==> src/rtl/pocq_sched.sv <==
// -----------------------------------------------------------------------------
// pocq_sched
// Per-slot lifecycle scheduler for the HN-F point-of-coherence queue.
//
// Each slot moves FREE -> PEND -> ISSUED -> WAIT_ACK -> FREE. PEND slots are
// round-robin arbitrated onto one downstream issue port. The number of ISSUED
// slots is capped at MAX_OUT. A legal CompAck produces a one-cycle release
// pulse so the queue can clear the slot. Any illegal request is ignored and
// sets a sticky error flag.
//
// Ports:
//   clock                      rising-edge clock
//   reset                      asynchronous, active-low reset
//   alloc_v / alloc_idx        slot allocated this cycle
//   issue_v / issue_idx        registered downstream offer (held until taken)
//   issue_rdy                  downstream accept; handshake = issue_v & issue_rdy
//   comp_v / comp_idx          completion returned for an ISSUED slot
//   ack_v / ack_idx            CompAck for a WAIT_ACK slot
//   release_v / release_idx    registered one-cycle slot-release pulse
//   free_cnt / full / empty    registered occupancy status
//   proto_err                  sticky protocol-violation flag
// -----------------------------------------------------------------------------
module pocq_sched #(
  parameter int DEPTH   = 16,
  parameter int MAX_OUT = 8,
  localparam int IDW    = $clog2(DEPTH)
) (
  input  logic           clock,
  input  logic           reset,
  input  logic           alloc_v,
  input  logic [IDW-1:0] alloc_idx,
  output logic           issue_v,
  output logic [IDW-1:0] issue_idx,
  input  logic           issue_rdy,
  input  logic           comp_v,
  input  logic [IDW-1:0] comp_idx,
  input  logic           ack_v,
  input  logic [IDW-1:0] ack_idx,
  output logic           release_v,
  output logic [IDW-1:0] release_idx,
  output logic [IDW:0]   free_cnt,
  output logic           full,
  output logic           empty,
  output logic           proto_err
);

  localparam logic [1:0] S_FREE   = 2'd0;
  localparam logic [1:0] S_PEND   = 2'd1;
  localparam logic [1:0] S_ISSUED = 2'd2;
  localparam logic [1:0] S_WACK   = 2'd3;

  localparam logic [IDW:0]   MAX_OUT_C = (IDW+1)'(MAX_OUT);
  localparam logic [IDW:0]   DEPTH_C   = (IDW+1)'(DEPTH);
  localparam logic [IDW-1:0] RR_INIT   = IDW'(DEPTH - 1);

  logic [DEPTH-1:0][1:0] st_q, st_d;
  logic [IDW-1:0]        rr_q, rr_d;
  logic [IDW:0]          out_q, out_d;
  logic [IDW:0]          free_d;

  logic           hs, alloc_ok, comp_ok, ack_ok, err_d;
  logic           found;
  logic [IDW-1:0] win, cand;
  logic           issue_v_d;
  logic [IDW-1:0] issue_idx_d;

  // NOTE: every signal written here gets a default first, so no path leaves a
  // value unassigned and no latch is inferred.
  always_comb begin
    st_d     = st_q;
    hs       = issue_v & issue_rdy;
    alloc_ok = alloc_v && (st_q[alloc_idx] == S_FREE);
    comp_ok  = comp_v  && (st_q[comp_idx]  == S_ISSUED);
    ack_ok   = ack_v   && (st_q[ack_idx]   == S_WACK);
    err_d    = (alloc_v && !alloc_ok) || (comp_v && !comp_ok) || (ack_v && !ack_ok);

    // Each legal event requires a different current state, so the four
    // updates can never target the same slot and their order is irrelevant.
    // An alloc to a slot being acked this cycle fails the FREE test above.
    if (hs)       st_d[issue_idx] = S_ISSUED;
    if (comp_ok)  st_d[comp_idx]  = S_WACK;
    if (ack_ok)   st_d[ack_idx]   = S_FREE;
    if (alloc_ok) st_d[alloc_idx] = S_PEND;

    unique case ({hs, comp_ok})
      2'b10:   out_d = out_q + 1'b1;
      2'b01:   out_d = out_q - 1'b1;
      default: out_d = out_q;
    endcase

    unique case ({alloc_ok, ack_ok})
      2'b10:   free_d = free_cnt - 1'b1;
      2'b01:   free_d = free_cnt + 1'b1;
      default: free_d = free_cnt;
    endcase

    rr_d = hs ? issue_idx : rr_q;

    // Search the post-edge state from rr_d+1 upward; DEPTH is a power of two,
    // so IDW-bit addition wraps modulo DEPTH for free.
    found = 1'b0;
    win   = '0;
    cand  = '0;
    for (int k = 1; k <= DEPTH; k++) begin
      cand = rr_d + IDW'(k);
      if (!found && st_d[cand] == S_PEND) begin
        found = 1'b1;
        win   = cand;
      end
    end

    // A pending offer is held until taken; it was only made while below
    // MAX_OUT and the count only rises on a handshake, so it stays legal.
    if (issue_v && !hs) begin
      issue_v_d   = 1'b1;
      issue_idx_d = issue_idx;
    end else if (found && out_d != MAX_OUT_C) begin
      issue_v_d   = 1'b1;
      issue_idx_d = win;
    end else begin
      issue_v_d   = 1'b0;
      issue_idx_d = issue_idx;
    end
  end

  // NOTE: state registers use non-blocking assignments so every flop samples
  // the pre-edge values computed above, independent of statement order.
  // NOTE: the slot-state array is a small flop bank, not a RAM, so it is reset
  // with everything else; reset must return every slot to FREE.
  always_ff @(posedge clock or negedge reset) begin
    if (!reset) begin
      st_q        <= '0;
      rr_q        <= RR_INIT;
      out_q       <= '0;
      issue_v     <= 1'b0;
      issue_idx   <= '0;
      release_v   <= 1'b0;
      release_idx <= '0;
      free_cnt    <= DEPTH_C;
      full        <= 1'b0;
      empty       <= 1'b1;
      proto_err   <= 1'b0;
    end else begin
      st_q      <= st_d;
      rr_q      <= rr_d;
      out_q     <= out_d;
      issue_v   <= issue_v_d;
      issue_idx <= issue_idx_d;
      release_v <= ack_ok;
      if (ack_ok) release_idx <= ack_idx;
      free_cnt  <= free_d;
      full      <= (free_d == '0);
      empty     <= (free_d == DEPTH_C);
      if (err_d) proto_err <= 1'b1;
    end
  end

endmodule

==> config.mk <==
export PLATFORM = ihp-sg13g2
export DESIGN_NAME = pocq_sched
export DESIGN_NICKNAME = d
export VERILOG_FILES = /design/src/rtl/pocq_sched.sv
export SDC_FILE = /design/constraint.sdc
export NUM_CORES = 1
export LEC_CHECK = 0
export ABC_AREA = 1
export BUFFER_PORTS_ARGS = -buffer_cell sg13g2_buf_2
export CAP_MARGIN = 20
export CORE_UTILIZATION = 50
export DETAILED_ROUTE_END_ITERATION = 7
export HOLD_SLACK_MARGIN = 0.12
export PLACE_DENSITY = 0.68
export SYNTH_ARGS = -nofsm -noshare
export SYNTH_HDL_FRONTEND = slang
export SYNTH_SLANG_ARGS = --single-unit
export TNS_END_PERCENT = 10
==> constraint.sdc <==
create_clock -name clock -period 10.4 [get_ports clock]
set_clock_uncertainty 0.1 [all_clocks]
set_input_delay 2.08 -clock clock [delete_from_list [all_inputs] [get_ports clock]]
set_output_delay 2.08 -clock clock [all_outputs]
set_load 0.01 [all_outputs]
After elaboration in Yosys (flattened, before gate mapping):

Cells that the tools add are included.

* register bits: 59
* bits of input ports: 18
* output and inout bits: 18
* logic and storage cells: 242

* add/subtract/negate cells: 19
* order comparisons: 24
* equality and inequality tests: 24
* muxes and demuxes: 87
* bitwise operators: 11
* reductions and logical operators: 51

Operators by type and width (number)
* binary-select mux 2 bit (select 4 bit): 19
* 2-to-1 mux 32 bit: 4
* less-than comparator 4 x 5 -> 1 bit (second input constant): 20
* 2-to-1 mux 4 bit: 17
* 2-to-1 mux 2 bit: 23
* == test 2 x 1 -> 1 bit (second input constant): 18
* adder 4 bit (second input constant): 8
* AND 16 bit: 2
* AND 32 bit: 1
* demux 2 bit (select 4 bit): 4
* inverter 16 bit: 2
* inverter 32 bit: 1
* OR 16 bit: 2
* OR 32 bit: 1
* logical AND 1 bit: 27
* one-hot mux 5 bit (2 select lines): 2
* zero test 1 bit: 19
* 2-to-1 mux 1 bit: 18
* adder 4 x 3 -> 4 bit (second input constant): 4
* >= comparator 4 x 1 -> 1 bit (second input constant): 4
* adder 5 x 1 -> 5 bit (second input constant): 2
* subtractor 5 x 1 -> 5 bit (second input constant): 2
* adder 4 x 2 -> 4 bit (second input constant): 2
* == test 2 bit (second input constant): 4
* other kinds (9): 10

Longest topological paths before layout:

* depth in word-level cells: 65
* mapped depth: 36
* gate-level depth less buffers: 33

Worst setup path before layout:

OpenSTA, ideal clock, no wires.

* path type: in2reg
* start: input ack_idx[1]
* end: register issue_idx[1]
* setup time: 0.118 ns
* data arrival time: 4.529 ns
* data required time: 10.182 ns
* path slack: 5.653 ns
* stages: 31
* path buffers: 4
* cells stage by stage: buf_16 -> nor2_2 -> buf_8 -> nand2_2 -> nand2_2 -> nor2_1 -> nor2_1 -> nor2_1 -> a21oi_2 -> buf_8 -> nand4_1 -> nand2_1 -> nand2_2 -> nand3_1 -> nand3_1 -> nand3_1 -> nand3_1 -> nand2_2 -> nand2_2 -> nor3_2 -> nand4_1 -> nor3_2 -> nand4_1 -> nor3_2 -> nand3_1 -> nand3_1 -> buf_8 -> nor2_2 -> nand2_2 -> nor2b_2 -> nor2b_2

RTL lines
* from (decl): RTL line 38 `input logic [IDW-1:0] ack_idx,`
* to (signal assigned): RTL line 148 `issue_idx <= issue_idx_d;`
* to (decl): RTL line 33 `output logic [IDW-1:0] issue_idx,`

==> flow_summary.yaml <==
run_status:
  status: "complete, but fails checks"
  violations: "max-fanout violations"
floorplan:
  core_um2: 20000
  num_tap_cells: 0
  die_area_um2: 31900
  initial_core_util: 0.516
  num_io_pins: 36
  rows: 37
  fp.dieH_um: 179
  die_w_um: 179
clock_tree:
  cts.reportedPaths.clkPinSlew_ns: 0.03
  ctsLongestPathBuffers: 2
  h-tree-depth: 4
  clock-sinks: 59
  cts_hold_buf: 0
  cts_tree: "done"
  clk_latency_ns: 0.30
  postCtsSetupBuffers: 0
  cts_resized: 0
  numCtsBuffers: 17
  root_buffer: "buf_8"
job:
  cap_violations: 0
setup_path:
  cp_slowest_cell: "nand4_1"
  cp-end-kind: "register"
  path_class: "in -> reg"
  required_ns: 10.48
  reg2reg_depth: 26
  critPathLaunchType: "primary input"
  critPathMaxStageDelay_ns: 0.21
  arrival_ns: 5.69
  worstPathMaxFanout: 8
pwr:
  ir_drop_mv: 3.58
  pwr-share-comb: 0.498
  power.density_nw_per_um2: 150
  p_leak_nw: 595
  p_total_mw: 1.68
  sequentialPowerShare: 0.312
  switchingPower_uw: 706
  p_int_uw: 969
  swShare: 0.421
  clkPwrFrac: 0.190
grt:
  grt_pass1_vias: 6039
  track_usage: 0.108
  grt_overflow_total: 0
  grt_max_degree: 17
  grt_pass1_wl_um: 39300
  antenna_found_initial: 0
drt:
  drt-total-wl_um: 25000
  routed_via_density: 6.45
  num_vias: 6382
  drt_iter0_drc: 507
  drt-pass1-iter-count: 4
  ant_nets: 0
  avgRoutedWirePerCell_um: 25.2
  drc_errors: 0
sta:
  slew_viol_final: 0
  worst-slew-pin-transition_ns: 0.594
  rsz0062_at_grt: "false"
  max_freq_ghz: 0.178
  period_needed_ns: 5.60
  drv_fanout: 1
  hold_viol_final: 0
  fin_tns_setup_ns: 0
  fin_crit_sh: 0.539
  relSlewSlack: 0.763
  finalSetupViolCount: 0
synthesis:
  syn_nets: 941
  synth.most_common_cell: "nand2_1"
  synth-seq-cells: 59
  synth.area.top_cells: "dfrbpq_1, nand2_1, nand3_1, nor2_1, inv_1"
  netlist_area_um2: 10300
  yosys_most_used_dff: "dfrbpq_1"
  synth_top_area_cell: "dfrbpq_1"
  ys_seq_area_frac: 0.280
  synth_top_area_frac: 0.280
  avgSynthCellArea_um2: 11.2
  synthTopCellsByCount: "nand2_1, nand3_1, nor2_1, inv_1, dfrbpq_1"
  yosys_warnings: 1
  netlist_instances: 923
  synth.distinct_cells: 35
layout:
  final_cells: 990
  area_delta_synth_final_pct: 8.38
  layout-drive-gt1-share: 0.108
  finalCoreUtilization: 0.560
  layout.nets: 1005
  diodes: 0
placement:
  place.gp.congestion: 0.518
  dp_cells: 968
  hpwl_um: 20700
  io_buffers: 35
worst_hold_path:
  min_path_type: "reg -> reg"
  hold_depth: 1
[routing by layer]
metal / vias to the layer above / part of all wire / global-route usage / wire length (um)
Metal5: - / 0 / 0 / 0
Metal4: 0 / 0.083 / 0.00622 / 2080
Metal3: 304 / 0.43 / 0.167 / 10800
Metal2: 2923 / 0.48 / 0.271 / 12100
Metal1: 3155 / - / - / -
[layout make-up]
| type | count | area (um^2) |
|---|---|---|
| inverter | 115 | 670 |
| timing repair buffer | 74 | 601 |
| multi-input combinational | 720 | 6260 |
| fill | 1234 | 8810 |
| clock inverter | 5 | 27.2 |
| sequential | 59 | 2890 |
| clock buffer | 17 | 749 |
[power by group through the flow]
stage	Combinational, mW	Sequential, mW	Clock, mW
after floorplan	0.636	0.496	0
after global placement	0.817	0.524	0
after detailed placement	0.820	0.523	0
after CTS	0.825	0.521	0.321
after global routing	0.933	0.532	0.331
final	0.835	0.523	0.318
[registers in the layout, summed over array words and instances, names as in the netlist]
name and cells:
release_idx 4, issue_v 1, full 1, proto_err 1, empty 1, out_q 5
release_v 1, free_cnt 5, rr_q 4, st_q 32, issue_idx 4
[cells by family after synthesis]
family / synth area share
buf+inv: 0.114
xor+xnor: 0.0239
compound gates: 0.0945
simple gates: 0.487
flops: 0.280
[cells in the final DEF, fill, tap and decap left out, types with 3 or more instances in the layout]
master    synthesis  layout
nor3_2            4       4
nand2b_2          3       3
buf_1             7      39
nand3b_1          6       6
inv_1           107     112
nand2b_1         17      17
inv_2             4       4
a21oi_1          37      37
nand4_1          21      21
dfrbpq_1         59      59
nand2_2          26      26
nor3_1           14      14
a21o_1            6       6
nor2b_1          13      13
xnor2_1          13      13
and2_1            8       8
xor2_1            4       4
nor2_2           11      11
buf_16            2      16
buf_2             2      35
o21ai_1          55      55
nand2_1         207     207
nor2_1          122     122
nand3_1         142     142
[through the flow]
stage | area [um^2] | setup WS [ns] | hold slack, ns
after CTS | 11200 | 4.87 | 0.182
after detailed placement | 10400 | 4.57 | 0.174
after floorplan | 10300 | 5.65 | 0.157
final | 11200 | 4.80 | 0.176
after global routing | 11200 | 4.45 | 0.189
after global placement | 10400 | 4.70 | 0.174
[worst max-delay path: cells and delay by family]
kind	cells	cell delay (ns)
simple gates	27	2.59
buf+inv	7	0.95
compound gates	1	0.05
[worst paths after layout]
| path | start | to | slack [ns] |
|---|---|---|---|
| max | ack_idx[0] | issue_idx[1]$_DFFE_PN0P_ | 4.80 |
| min | out_q[4]$_DFF_PN0_ | out_q[4]$_DFF_PN0_ | 0.18 |
| max reg2reg | issue_v$_DFF_PN0_ | issue_idx[1]$_DFFE_PN0P_ | 6.81 |
| min reg2reg | out_q[4]$_DFF_PN0_ | out_q[4]$_DFF_PN0_ | 0.18 |
| max in group asynchronous | reset | release_idx[3]$_DFFE_PN0P_ | 7.35 |
| min in group asynchronous | reset | st_q[11]$_DFF_PN0_ | 1.90 |
(Power assumes the default switching activity.)
